## src/rtl/can_fifo_ctrl.sv

```systemverilog
// First-word-fall-through FIFO for CAN frame records with occupancy count, watermarks and flush.
// Optional saturating dropped-write counter on o_drop_cnt when CAN_FIFO_DROP_CNT_EN is defined.
module can_fifo_ctrl #(
    parameter int DATA_WIDTH    = 128,
    parameter int MEM_DEPTH     = 4,
    parameter int AFULL_THRESH  = MEM_DEPTH - 1,
    parameter int AEMPTY_THRESH = 1,
    parameter int ERR_CNT_WIDTH = 8
) (
    input  logic                           i_sys_clk,
    input  logic                           i_reset_n,
    input  logic                           i_flush,
    input  logic                           i_w_en,
    input  logic [DATA_WIDTH-1:0]          i_fifo_w_data,
    input  logic                           i_r_en,
    output logic [DATA_WIDTH-1:0]          o_fifo_r_data,
    output logic                           o_full,
    output logic                           o_empty,
    output logic                           o_almost_full,
    output logic                           o_almost_empty,
    output logic [$clog2(MEM_DEPTH+1)-1:0] o_count,
    output logic                           o_overflow,
`ifdef CAN_FIFO_DROP_CNT_EN
    output logic [ERR_CNT_WIDTH-1:0]       o_drop_cnt,
`endif
    output logic                           o_underflow
);

    localparam int CNT_W = $clog2(MEM_DEPTH + 1);
    localparam int PTR_W = $clog2(MEM_DEPTH);

    generate
        if (MEM_DEPTH < 2 || MEM_DEPTH > 256) begin : g_bad_depth
            $error("can_fifo_ctrl: MEM_DEPTH %0d outside 2..256", MEM_DEPTH);
        end
        if (AFULL_THRESH < 1 || AFULL_THRESH > MEM_DEPTH) begin : g_bad_afull
            $error("can_fifo_ctrl: AFULL_THRESH %0d outside 1..MEM_DEPTH", AFULL_THRESH);
        end
        if (AEMPTY_THRESH < 0 || AEMPTY_THRESH > MEM_DEPTH - 1) begin : g_bad_aempty
            $error("can_fifo_ctrl: AEMPTY_THRESH %0d outside 0..MEM_DEPTH-1", AEMPTY_THRESH);
        end
    endgenerate

    // Explicit wrap so non-power-of-two depths index only valid entries
    function automatic logic [PTR_W-1:0] ptr_inc(input logic [PTR_W-1:0] p);
        logic [PTR_W-1:0] n;
        if (p == PTR_W'(MEM_DEPTH - 1)) begin
            n = {PTR_W{1'b0}};
        end else begin
            n = p + PTR_W'(1);
        end
        return n;
    endfunction

    logic [DATA_WIDTH-1:0] r_mem [MEM_DEPTH];
    logic [PTR_W-1:0]      r_w_ptr;
    logic [PTR_W-1:0]      r_r_ptr;
    logic [CNT_W-1:0]      r_count;
    logic                  r_overflow;
    logic                  r_underflow;

    logic                  w_full;
    logic                  w_empty;
    logic                  w_wr_ok;
    logic                  w_rd_ok;
    logic                  w_wr_accept;
    logic                  w_rd_accept;
    logic                  w_wr_reject;
    logic                  w_rd_reject;
    logic [PTR_W-1:0]      w_w_ptr_nxt;
    logic [PTR_W-1:0]      w_r_ptr_nxt;
    logic [CNT_W-1:0]      w_count_nxt;

    assign w_full  = (r_count == CNT_W'(MEM_DEPTH));
    assign w_empty = (r_count == {CNT_W{1'b0}});

    // A read frees the slot the concurrent write needs, so full with read still accepts the write
    assign w_wr_ok     = i_w_en && (!w_full || i_r_en);
    assign w_rd_ok     = i_r_en && !w_empty;
    assign w_wr_accept = w_wr_ok && !i_flush;
    assign w_rd_accept = w_rd_ok && !i_flush;
    assign w_wr_reject = i_w_en && !w_wr_ok && !i_flush;
    assign w_rd_reject = i_r_en && !w_rd_ok && !i_flush;

    // Next-state for pointers and occupancy count
    always_comb begin
        w_w_ptr_nxt = r_w_ptr;
        w_r_ptr_nxt = r_r_ptr;
        w_count_nxt = r_count;
        if (i_flush) begin
            w_w_ptr_nxt = {PTR_W{1'b0}};
            w_r_ptr_nxt = {PTR_W{1'b0}};
            w_count_nxt = {CNT_W{1'b0}};
        end else begin
            if (w_wr_accept) begin
                w_w_ptr_nxt = ptr_inc(r_w_ptr);
            end else begin
                w_w_ptr_nxt = r_w_ptr;
            end
            if (w_rd_accept) begin
                w_r_ptr_nxt = ptr_inc(r_r_ptr);
            end else begin
                w_r_ptr_nxt = r_r_ptr;
            end
            case ({w_wr_accept, w_rd_accept})
                2'b10:   w_count_nxt = r_count + CNT_W'(1);
                2'b01:   w_count_nxt = r_count - CNT_W'(1);
                default: w_count_nxt = r_count;
            endcase
        end
    end

    // Pointer, count and error-pulse registers
    always_ff @(posedge i_sys_clk or negedge i_reset_n) begin
        if (!i_reset_n) begin
            r_w_ptr     <= {PTR_W{1'b0}};
            r_r_ptr     <= {PTR_W{1'b0}};
            r_count     <= {CNT_W{1'b0}};
            r_overflow  <= 1'b0;
            r_underflow <= 1'b0;
        end else begin
            r_w_ptr     <= w_w_ptr_nxt;
            r_r_ptr     <= w_r_ptr_nxt;
            r_count     <= w_count_nxt;
            r_overflow  <= w_wr_reject;
            r_underflow <= w_rd_reject;
        end
    end

    // Storage array; cleared only by reset, flush leaves contents in place
    always_ff @(posedge i_sys_clk or negedge i_reset_n) begin
        if (!i_reset_n) begin
            for (int i = 0; i < MEM_DEPTH; i++) begin
                r_mem[i] <= {DATA_WIDTH{1'b0}};
            end
        end else if (w_wr_accept) begin
            r_mem[r_w_ptr] <= i_fifo_w_data;
        end
    end

`ifdef CAN_FIFO_DROP_CNT_EN
    logic [ERR_CNT_WIDTH-1:0] r_drop_cnt;

    // Saturating tally of rejected writes; flush takes priority
    always_ff @(posedge i_sys_clk or negedge i_reset_n) begin
        if (!i_reset_n) begin
            r_drop_cnt <= {ERR_CNT_WIDTH{1'b0}};
        end else if (i_flush) begin
            r_drop_cnt <= {ERR_CNT_WIDTH{1'b0}};
        end else if (w_wr_reject && (r_drop_cnt != {ERR_CNT_WIDTH{1'b1}})) begin
            r_drop_cnt <= r_drop_cnt + ERR_CNT_WIDTH'(1);
        end
    end

    assign o_drop_cnt = r_drop_cnt;
`endif

    assign o_fifo_r_data  = r_mem[r_r_ptr];
    assign o_full         = w_full;
    assign o_empty        = w_empty;
    assign o_almost_full  = (r_count >= CNT_W'(AFULL_THRESH));
    assign o_almost_empty = (r_count <= CNT_W'(AEMPTY_THRESH));
    assign o_count        = r_count;
    assign o_overflow     = r_overflow;
    assign o_underflow    = r_underflow;

endmodule

```

## config.mk

```make
export PLATFORM = ihp-sg13g2
export DESIGN_NAME = can_fifo_ctrl
export DESIGN_NICKNAME = d
export VERILOG_FILES = /design/src/rtl/can_fifo_ctrl.sv
export SDC_FILE = /design/constraint.sdc
export NUM_CORES = 1
export LEC_CHECK = 0
export BUFFER_PORTS_ARGS = -buffer_cell sg13g2_buf_2
export CORE_UTILIZATION = 25
export DETAILED_ROUTE_END_ITERATION = 8
export GPL_TIMING_DRIVEN = 0
export HOLD_SLACK_MARGIN = 0.03
export PLACE_DENSITY_LB_ADDON = 0.08
export SLEW_MARGIN = 40
export SYNTH_ARGS = -nofsm -noshare
export SYNTH_HDL_FRONTEND = slang
export SYNTH_SLANG_ARGS = --single-unit
```

## constraint.sdc

```tcl
create_clock -name i_sys_clk -period 2.6 [get_ports i_sys_clk]
set_input_delay 0.13 -clock i_sys_clk [delete_from_list [all_inputs] [get_ports i_sys_clk]]
set_output_delay 0.13 -clock i_sys_clk [all_outputs]
set_load 0.005 [all_outputs]
```

# After elaboration in Yosys (flattened, before gate mapping)
# Index checks and enable logic that the tools add are counted.
[word_totals]
word_cells = 58
in_bits = 133
output_inout_bits = 137
reg_bits = 521
[classes]
add_sub_neg = 4
magnitude_cmp = 5
muxes = 14
eq_ne = 5
reduce_logical = 19
bitwise = 2
[op_table]
columns = ["cell", "n"]
rows = [
  ["$bwmux 512", 1],
  ["$mux 128", 3],
  ["$bmux 128 s2", 1],
  ["$demux 128 s2", 1],
  ["$mux 2", 6],
  ["$logic_and 1x1->1", 9],
  ["$eq 2x2->1 const B", 3],
  ["$ge 3x3->1 const B", 2],
  ["$not 2->3", 2],
  ["$pmux 3 s2", 1],
  ["$logic_not 1->1", 5],
  ["$add 2x1->2 const B", 2],
  ["$reduce_bool 2->1", 2],
  ["$add 3x1->3 const B", 1],
  ["$eq 3x3->1 const B", 1],
  ["$ge 3x2->1 const B", 1],
  ["$le 3x1->1 const B", 1],
  ["$logic_not 3->1", 1],
  ["$lt 3x1->1 const B", 1],
  ["$mux 3", 1],
  ["$reduce_bool 3->1", 1],
  ["$sub 3x1->3 const B", 1],
  ["$eq 2x1->1 const B", 1],
  ["$logic_or 1x1->1", 1],
]

# Depth between registers and ports, before layout
# Gate-level depths: netlist (run 1).
[logic_depth]
depth_word = 8
depth_mapped = 9

# Worst setup path after synthesis (run 1)
# No wires, ideal clock.
[synth_timing]
path_type = "reg-to-reg"
startpoint = "register r_count[2], in the netlist o_count[2]"
endpoint = "register r_mem[384] (netlist bit)"
setup_ns = 0.118
stages_incl_launch_ff = 10
slack_ns = 1.340
synth_period_minus_slack_ns = 1.260
n_path_buf = 5
required_time_ns = 2.482
t_arrival_ns = 1.142
path_cell_list = "dfrbpq_1 buf_16 nor2b_2 a21o_2 buf_8 nand3b_1 buf_8 buf_16 buf_16 mux2_1"
[synth_via]
elab_chain_len = 5
[synth_lines]
columns = ["item", "line", "text"]
rows = [
  ["from (decl)", "58", "logic [CNT_W-1:0] r_count;"],
  ["from (signal assigned)", "118", "r_count <= {CNT_W{1'b0}};"],
  ["from (signal assigned)", "124", "r_count <= w_count_nxt;"],
  ["$eq 3x3->1", "74", "assign w_full = (r_count == CNT_W'(MEM_DEPTH));"],
  ["$logic_not 1->1", "78", "assign w_wr_ok = i_w_en && (!w_full || i_r_en);"],
  ["$logic_or 1x1->1", "78", ""],
  ["$logic_and 1x1->1", "78", ""],
  ["$logic_and 1x1->1", "80", "assign w_wr_accept = w_wr_ok && !i_flush;"],
  ["to (signal, indexed assignment)", "134", "r_mem[i] <= {DATA_WIDTH{1'b0}};"],
  ["to (signal, indexed assignment)", "137", "r_mem[r_w_ptr] <= i_fifo_w_data;"],
  ["to (decl)", "55", "logic [DATA_WIDTH-1:0] r_mem [MEM_DEPTH];"],
]
# No other way between the ends.
# A chain may end at the register's enable or synchronous reset.

# Worst setup path in the final report (run 1)
[layout_timing]
startpoint = "input i_flush"
endpoint = "register r_mem[116] (netlist bit)"
[layout_via]
elab_chain_len = 2
[layout_lines]
columns = ["item", "line", "text"]
rows = [
  ["from (decl)", "12", "input logic i_flush,"],
  ["$logic_not 1->1", "80", ""],
  ["$logic_and 1x1->1", "80", ""],
]
# No other way between the ends.

==> results.cfg, run 1 <==
[yosys]
synth_top_area_share = 0.6040
synth_warnings = 1
synth.distinct_cells = 29
synth_area_mm2 = 0.04226
syn_nets = 1446
ys_ff_latch = 521
ys_seq_area_frac = 0.6040
yosys.area.top_type = dfrbpq_1
synthCells = 1313
avgSynthCellArea_um2 = 32.18
synthTopCellsByArea = dfrbpq_1, mux2_1, mux4_1, buf_8, buf_16
synthFlopType = dfrbpq_1

[setup_path]
ff2ff_setup_slack_ns = 0.37
crit_type = input port to register
crit_fanout = 8
cp.arrival_ns = 2.48
cp.required_ns = 2.81
r2r_start = o_count[2]
rr_endpoint = r_mem[116]
reg2reg_depth = 12
worst_setup_path_start_kind = input port
end_kind = register

[layout]
diodes = 0
nNetsFinal = 2102
layout_common_cells = dfrbpq_1, mux2_1, buf_2
drive_gt1_frac = 0.2295
areaGrowthSynthToFinish_pct = 24.30
final_common_cell = dfrbpq_1

[power]
finalPower_mw = 26.37
vdd_drop_max_v = 0.003646
leakagePower_nw = 7649
powerDensity_mw_per_mm2 = 502.0

[sta]
finalHoldViolCount = 0
min_period_over_period = 0.8735
worstMarginPinSlew_ns = 0.5321
skew_ns = 0.009809
rsz0062_at_grt = no
setup_viol = 0
maxSlewViolCount = 0
finalWorstPathRequiredPeriod_ns = 2.271
drv_fanout = 1
slew_headroom = 0.7878
whs_ns = 0.3127
max_freq_mhz = 440.3

[cts]
clockBufferDepth = 3
cts_root_buf = buf_16
htree_levels = 4
cts_tree = built
cts_buffers = 83
cts_sinks = 521
clk_latency_ns = 0.34
cts.clk_slew.worst_paths_ns = 0.02

[grt]
antenna_found_initial = 3
grt_max_degree = 17
grt.overflow.total = 0
grtUsageTotal = 0.06433
grt_first_pass_wirelength_um = 140700
grt_pass1_vias = 15840

[run_status]
status = finished with violations
violations = fanout limit

[routing]
vias_per_cell = 6.711
route.detailed.drc = 0
dr.pass1.iters = 4
wl_per_cell_um = 49.81
drt-total-wl_um = 98780
ant_nets = 0
drt-initial-drc-count = 451
vias = 13310

[worst_hold_path]
min_path_cells = 1
min_from = r_mem[436]
holdPathEnd = r_mem[436]
hp-class = register to register

[placement]
dpl.hpwl_um = 73000
portBuffers = 266
place_congestion = 0.4951

[floorplanning]
chipHeight_um = 446.1
die_x_um = 446.1
core_mm2 = 0.1675
initial_core_util = 0.2522
io_pins = 270
rows = 108
dieArea_mm2 = 0.1990
taps = 0

[job]
max_cap_violations = 0
[what timing repair did]
item / in CTS / in global routing
hold buffers: 131 / 0
endpoints found under the setup margin: 1 / 15
resized for setup: 1 / 1
hold endpoints to repair: 516 / 0
setup buffers: 0 / 0
[how the worst max path moves through the flow]
stage	from	end	cells past startpoint
finish	i_flush	r_mem[116]	13
floorplan	o_count[2]	r_mem[384]	9
CTS	r_r_ptr[0]	o_fifo_r_data[4]	6
global route	r_r_ptr[1]	o_fifo_r_data[118]	6
global placement	i_reset_n	r_mem[333]	1
detailed placement	o_count[2]	r_mem[428]	12
[worst max-delay path: stages]
cell           delay (ns)
dlygate4sd3_1        0.41
buf_16               0.10
buf_1                0.17
nand2b_2             0.16
a21o_2               0.16
buf_8                0.09
nor3_2               0.07
buf_4                0.16
buf_8                0.10
buf_1                0.28
buf_8                0.16
buf_1                0.27
mux2_1               0.23
[where the power goes]
group | total (mW) | switching (mW) | internal, mW
logic | 3.46 | 1.16 | 2.31
registers | 14.7 | 0.772 | 14.0
clock network | 8.16 | 2.68 | 5.47
total | 26.4 | 4.61 | 21.7
[layout make-up]
type | count | area [um^2]
Fill cell | 10450 | 115000
Sequential cell | 521 | 25520
Multi-Input combinational cell | 690 | 14680
Timing Repair Buffer | 571 | 5817
Clock buffer | 98 | 4445
Buffer | 97 | 2032
Inverter | 5 | 27.22
Clock inverter | 1 | 5.443
[synth_stat cells, types with 2 or more instances]
| cell | instances |
|---|---|
| a21oi_1 | 4 |
| a221oi_1 | 2 |
| and2_1 | 2 |
| buf_1 | 15 |
| buf_16 | 14 |
| buf_2 | 15 |
| buf_4 | 11 |
| buf_8 | 42 |
| dfrbpq_1 | 521 |
| inv_1 | 5 |
| mux2_1 | 513 |
| mux4_1 | 128 |
| nand2_1 | 4 |
| nand2b_1 | 3 |
| nor2_1 | 12 |
| nor2b_1 | 2 |
| nor3_1 | 3 |
| nor3_2 | 3 |
| o21ai_1 | 2 |
| xnor2_1 | 3 |
[cells by family (layout without fill, tap and decap cells)]
group	Yosys count	in the layout	share of synthesized area
AO/OA/AOI/OAI	9	9	0.002319
XOR/XNOR	3	3	0.001030
flip-flops	521	521	0.6040
AND/OR/NAND/NOR	37	37	0.008287
buffers and inverters	102	772	0.04869
multiplexers	641	641	0.3357
[routing by layer]
| layer | global-route usage | share of wire | routed length (um) | up-vias |
|---|---|---|---|---|
| Metal3 | 0.1140 | 0.48 | 47680 | 28 |
| Metal4 | 0.0002921 | 0.0021 | 209 | 4 |
| Metal5 | 0 | 0.00028 | 28 | - |
| Metal1 | - | - | - | 6823 |
| Metal2 | 0.1452 | 0.51 | 50860 | 6453 |
[flip-flops by register name, summed over array words and instances, names as in the netlist]
name	flops
r_mem	512
o_count	3
r_r_ptr	2
r_w_ptr	2
o_overflow	1
o_underflow	1
[through the flow]
| step | setup WS, ns | instances | cell area [um^2] | utilization | setup TNS [ns] |
|---|---|---|---|---|---|
| 6_report | 0.3290 | 1983 | 52530 | 0.3135 | 0 |
| 3_5_place_dp | 0.2879 | 1753 | 45930 | 0.2742 | 0 |
| 4_1_cts | 0.05933 | 1983 | 52530 | 0.3135 | 0 |
| 5_1_grt | 0.02518 | 1983 | 52530 | 0.3135 | 0 |
| 2_1_floorplan | 1.340 | 1313 | 42260 | - | 0 |
| 3_3_place_gp | -4.771 | 1579 | 44670 | 0.2666 | -2252.22 |
Power figures use the tool's default switching activity.
==> run 2, diff against run 1 <==
- SKIP_CTS_REPAIR_TIMING: not set -> 1
- clock period: 2.6 -> 1.98 ns (I/O delays scaled with it)
==> run 2 against run 1 <==
Net effect: the run still ends with fanout limit unresolved; cell count up 0.10%; register-to-register slack lost 0.22 ns; global-route usage about the same; count of clock-buffer cells in the layout stayed put; via count is essentially flat; die area unchanged; routed wire length up 0.13%; core utilization is 0.17 points higher; total power is 31% higher; clock power up 31%; critical path depth unchanged; critical path type unchanged.
==> results.cfg, run 2 (same netlist as run 1, synthesis figures left out) <==
[routing]
wl_per_cell_um = 49.83
drt-total-wl_um = 98910
vias_per_cell = 6.698
vias = 13300
wl_metal2_um = 50690
dr.pass1.iters = 4
ant_nets = 0
dr_wl_metal3_um = 47680
route.detailed.drc = 0
wl_metal4_um = 530
drt-initial-drc-count = 431

[layout]
final_area_mm2 = 0.05281
largest_reg_flops = 512
diodes = 0
final_common_cell = dfrbpq_1
layout_common_cells = dfrbpq_1, mux2_1, buf_2
final_util = 0.3152
drive_gt1_frac = 0.2630
nNetsFinal = 2104
areaGrowthSynthToFinish_pct = 24.97
largest-register = r_mem
n_fill_cell = 10410

[placement]
place_congestion = 0.4951
portBuffers = 266
dpl.hpwl_um = 73000
pre_cts_ws_ns = -0.3321
placed_cell_area_mm2 = 0.04593

[sta]
finalWorstPathRequiredPeriod_ns = 1.884
layout_setup_ws_ns = 0.09629
maxSlewViolCount = 0
min_period_over_period = 0.9514
max_freq_mhz = 530.9
setup_viol = 0
slew_headroom = 0.8057
worstMarginPinSlew_ns = 0.4871
rsz0062_at_grt = no
tns_ns = 0
finalHoldViolCount = 0
skew_ns = 0.008987
drv_fanout = 1

[floorplanning]
initial_core_util = 0.2522
taps = 0
chipHeight_um = 446.1
io_pins = 270
dieArea_mm2 = 0.1990
core_mm2 = 0.1675
rows = 108
die_x_um = 446.1

[cts]
htree_levels = 4
clk_latency_ns = 0.34
cts_root_buf = buf_16
cts_tree = built
cts_buffers = 83
cts_sinks = 521
cts.clk_slew.worst_paths_ns = 0.02
clockBufferDepth = 3

[run_status]
status = finished with violations
violations = fanout limit

[setup_path]
worst_setup_path_start_kind = input port
crit_chain = dlygate4sd3_1 > buf_16 > buf_1 > nand2b_2 > a21o_2 > buf_8 > nor3_2 > buf_4 > buf_8 > buf_4 > buf_8 > buf_4 > mux2_1
end_kind = register
crit_type = input port to register
cp.required_ns = 2.19
cp.arrival_ns = 2.09
critPathMaxStageDelay_ns = 0.41
ff2ff_setup_slack_ns = 0.15
crit_fanout = 8
crit_slowest_cell = dlygate4sd3_1

[grt]
grt_first_pass_wirelength_um = 139000
grt_pass1_vias = 15270
grt_max_degree = 17
grtUsageTotal = 0.06399
grt.overflow.total = 0
antenna_found_initial = 2

[power]
vdd_drop_max_v = 0.004831
powerDensity_mw_per_mm2 = 656.1
finalPower_mw = 34.65
leakagePower_nw = 7642

[job]
max_cap_violations = 0

[worst_hold_path]
hp-class = register to register
## run 2: critical path: cells and delay by family
kind / cells / cell delay [ns]
AOI/OAI and AO/OA: 1 / 0.16
buffers and inverters: 9 / 1.42
muxes: 1 / 0.18
and+or+nand+nor: 2 / 0.23
## run 2: where the power goes
part | total [mW] | switching [mW] | internal (mW)
logic | 4.57 | 1.53 | 3.04
clock network | 10.7 | 3.53 | 7.18
registers | 19.4 | 1.01 | 18.3
total | 34.6 | 6.07 | 28.6
## run 2: final timing paths
kind | startpoint | end | depth (start not counted)
hold reg to reg | r_mem[436] | r_mem[436] | 1
hold / removal | r_mem[436] | r_mem[436] | 1
setup reg to reg | o_count[1] | r_mem[379] | 12
max in group asynchronous | i_reset_n | r_mem[387] | 7
min in group asynchronous | i_reset_n | r_mem[295] | 3
setup / recovery | i_flush | r_mem[379] | 13
## run 2: final cells by class
class | instances | area, um^2 | share of cell area
flip-flops and latches | 521 | 25520 | 0.4833
multi-input cells | 690 | 14680 | 0.2779
plain buffers | 97 | 2048 | 0.03879
repair buffers | 573 | 6082 | 0.1152
clock inverters | 1 | 5.443 | 0.0001031
inverters | 5 | 27.22 | 0.0005154
clock buffers | 98 | 4445 | 0.08418
## run 2: per-layer routing
layer | share of wire | up-vias | GRT usage
Metal5 | 0.00014 | - | 0
Metal4 | 0.0054 | 2 | 0.0003130
Metal3 | 0.48 | 33 | 0.1133
Metal2 | 0.51 | 6437 | 0.1446
Metal1 | - | 6824 | -
## run 2: metrics by stage
| stage | instances | hold WS [ns] |
|---|---|---|
| after detailed placement | 1753 | 0.2901 |
| final | 1985 | 0.3127 |
| after global routing | 1985 | 0.2357 |
| after global placement | 1579 | 0.2339 |
| after floorplan | 1313 | 0.1960 |
| after CTS | 1852 | -0.1396 |
==> run 3, diff against run 2 <==
- BUFFER_PORTS_ARGS: -buffer_cell sg13g2_buf_2 -> -buffer_cell sg13g2_buf_4
==> run 3 against run 2 <==
Net effect: the flow still finishes with violations (fanout limit); core utilization is 0.84 points higher; clock skew is 0.00095 ns higher; total power is 1.3% higher; sequential power hardly changed; routed wire length is 0.14% higher; clock power hardly changed; cell count hardly changed; count of clock-buffer cells in the layout stayed put; sequential share of layout area is 1.3 points lower; worst hold slack better by 0.0013 ns; via count is 0.31% higher; die area stayed put; critical path type unchanged; largest cell class unchanged.
==> results.cfg, run 3 (same netlist as run 1, synthesis figures left out) <==
[routing]
dr_wl_metal3_um = 47930
dr.pass1.iters = 4
drt-total-wl_um = 99050
vias = 13340
wl_per_cell_um = 49.93
wl_metal2_um = 50990
route.detailed.drc = 0
wl_metal4_um = 109
vias_per_cell = 6.722
ant_nets = 0
drt-initial-drc-count = 421

[sta]
setup_viol = 0
whs_ns = 0.3140
finalHoldViolCount = 0
finalWorstPathRequiredPeriod_ns = 1.888
drv_fanout = 1
min_period_over_period = 0.9537
skew_ns = 0.009935
slew_headroom = 0.7971
maxSlewViolCount = 0
worstMarginPinSlew_ns = 0.5087
max_freq_mhz = 529.5

[grt]
grt_max_degree = 17
antenna_found_initial = 1
grt_pass1_vias = 15340
grtUsageTotal = 0.06426
grt_first_pass_wirelength_um = 139200
grt.overflow.total = 0

[power]
cell_internal_pwr_mw = 28.95
swShare = 0.1750
comb_power_share = 0.143
power.clock.fraction = 0.306
leakagePower_nw = 7601
switching_power_mw = 6.143
vdd_drop_max_v = 0.006112
powerDensity_mw_per_mm2 = 647.5
seq_power_share = 0.551

[cts]
cts_tree = built
cts_root_buf = buf_16
clk_latency_ns = 0.34
cts_sinks = 521
htree_levels = 4
clockBufferDepth = 3
cts.clk_slew.worst_paths_ns = 0.03
cts_buffers = 83

[layout]
final_util = 0.3236
largest_reg_flops = 512
drive_gt1_frac = 0.2607
areaGrowthSynthToFinish_pct = 28.30
nNetsFinal = 2102
largest-register = r_mem
layout_common_cells = dfrbpq_1, mux2_1, buf_4
final_common_cell = dfrbpq_1

[setup_path]
worst_setup_path_start_kind = input port
cp.arrival_ns = 2.10
cp.required_ns = 2.19
crit_fanout = 8
crit_type = input port to register
end_kind = register

[floorplanning]
die_x_um = 446.1
rows = 108
core_mm2 = 0.1675
initial_core_util = 0.2522
taps = 0
chipHeight_um = 446.1
io_pins = 270
dieArea_mm2 = 0.1990

[placement]
place_congestion = 0.4979
dpl.hpwl_um = 73020
portBuffers = 266

[run_status]
violations = fanout limit
status = finished with violations

[job]
max_cap_violations = 0

[worst_hold_path]
hp-class = register to register
run 3: layer usage:
| metal | vias up | GRT usage | part of all wire |
|---|---|---|---|
| Metal2 | 6484 | 0.1449 | 0.51 |
| Metal1 | 6816 | - | - |
| Metal4 | 4 | 0.0002504 | 0.0011 |
| Metal5 | - | 0 | 0.00028 |
| Metal3 | 33 | 0.1141 | 0.48 |
run 3: path summary, 6_finish.rpt:
check                      cells past startpoint    endpoint        from  slack, ns
min in group asynchronous                      3  r_mem[476]   i_reset_n       0.46
min                                            1  r_mem[201]  r_mem[201]       0.31
max reg2reg                                   11  r_mem[362]  o_count[1]       0.15
max in group asynchronous                      7   r_mem[54]   i_reset_n       0.35
min reg2reg                                    1  r_mem[201]  r_mem[201]       0.31
max                                           12  r_mem[362]     i_flush       0.09
run 3: cell type report:
cell class                      instances  area [um^2]
Fill cell                           10280       113300
Sequential cell                       521        25520
Multi-Input combinational cell        690        14680
Timing Repair Buffer                  571         7488
Clock buffer                           98         4445
Buffer                                 97         2045
Inverter                                5        27.22
Clock inverter                          1        5.443
Antenna cell                            1        5.443
run 3: worst max-delay path, cell delays in order:
cell and delay (ns):
dlygate4sd3_1 0.41, buf_16 0.10, buf_1 0.18, nand2b_2 0.16
a21o_2 0.16, buf_8 0.09, nor3_2 0.07, buf_4 0.16
buf_8 0.15, buf_8 0.11, buf_2 0.20, mux2_1 0.21
run 3: per-stage QoR:
step	cell area [um^2]	std cells	power [mW]	setup TNS (ns)	setup slack (ns)
3_5_place_dp	47370	1751	24.41	-25.13	-0.3440
2_1_floorplan	42260	1313	22.00	0	0.7200
6_report	54220	1984	35.10	0	0.09158
3_3_place_gp	46120	1579	24.41	-891.34	-2.109
5_1_grt	54210	1983	36.38	-0.0001883	-0.0001883
4_1_cts	51820	1850	35.24	-60.58	-0.5977
run 3: power by group through the flow:
| stage | Combinational (mW) | Clock [mW] | Sequential, mW |
|---|---|---|---|
| floorplan | 2.90 | 0 | 19.1 |
| global placement | 4.80 | 0 | 19.6 |
| detailed placement | 4.95 | 0 | 19.5 |
| CTS | 4.98 | 10.9 | 19.4 |
| global route | 5.46 | 11.3 | 19.6 |
| finish | 5.00 | 10.7 | 19.4 |
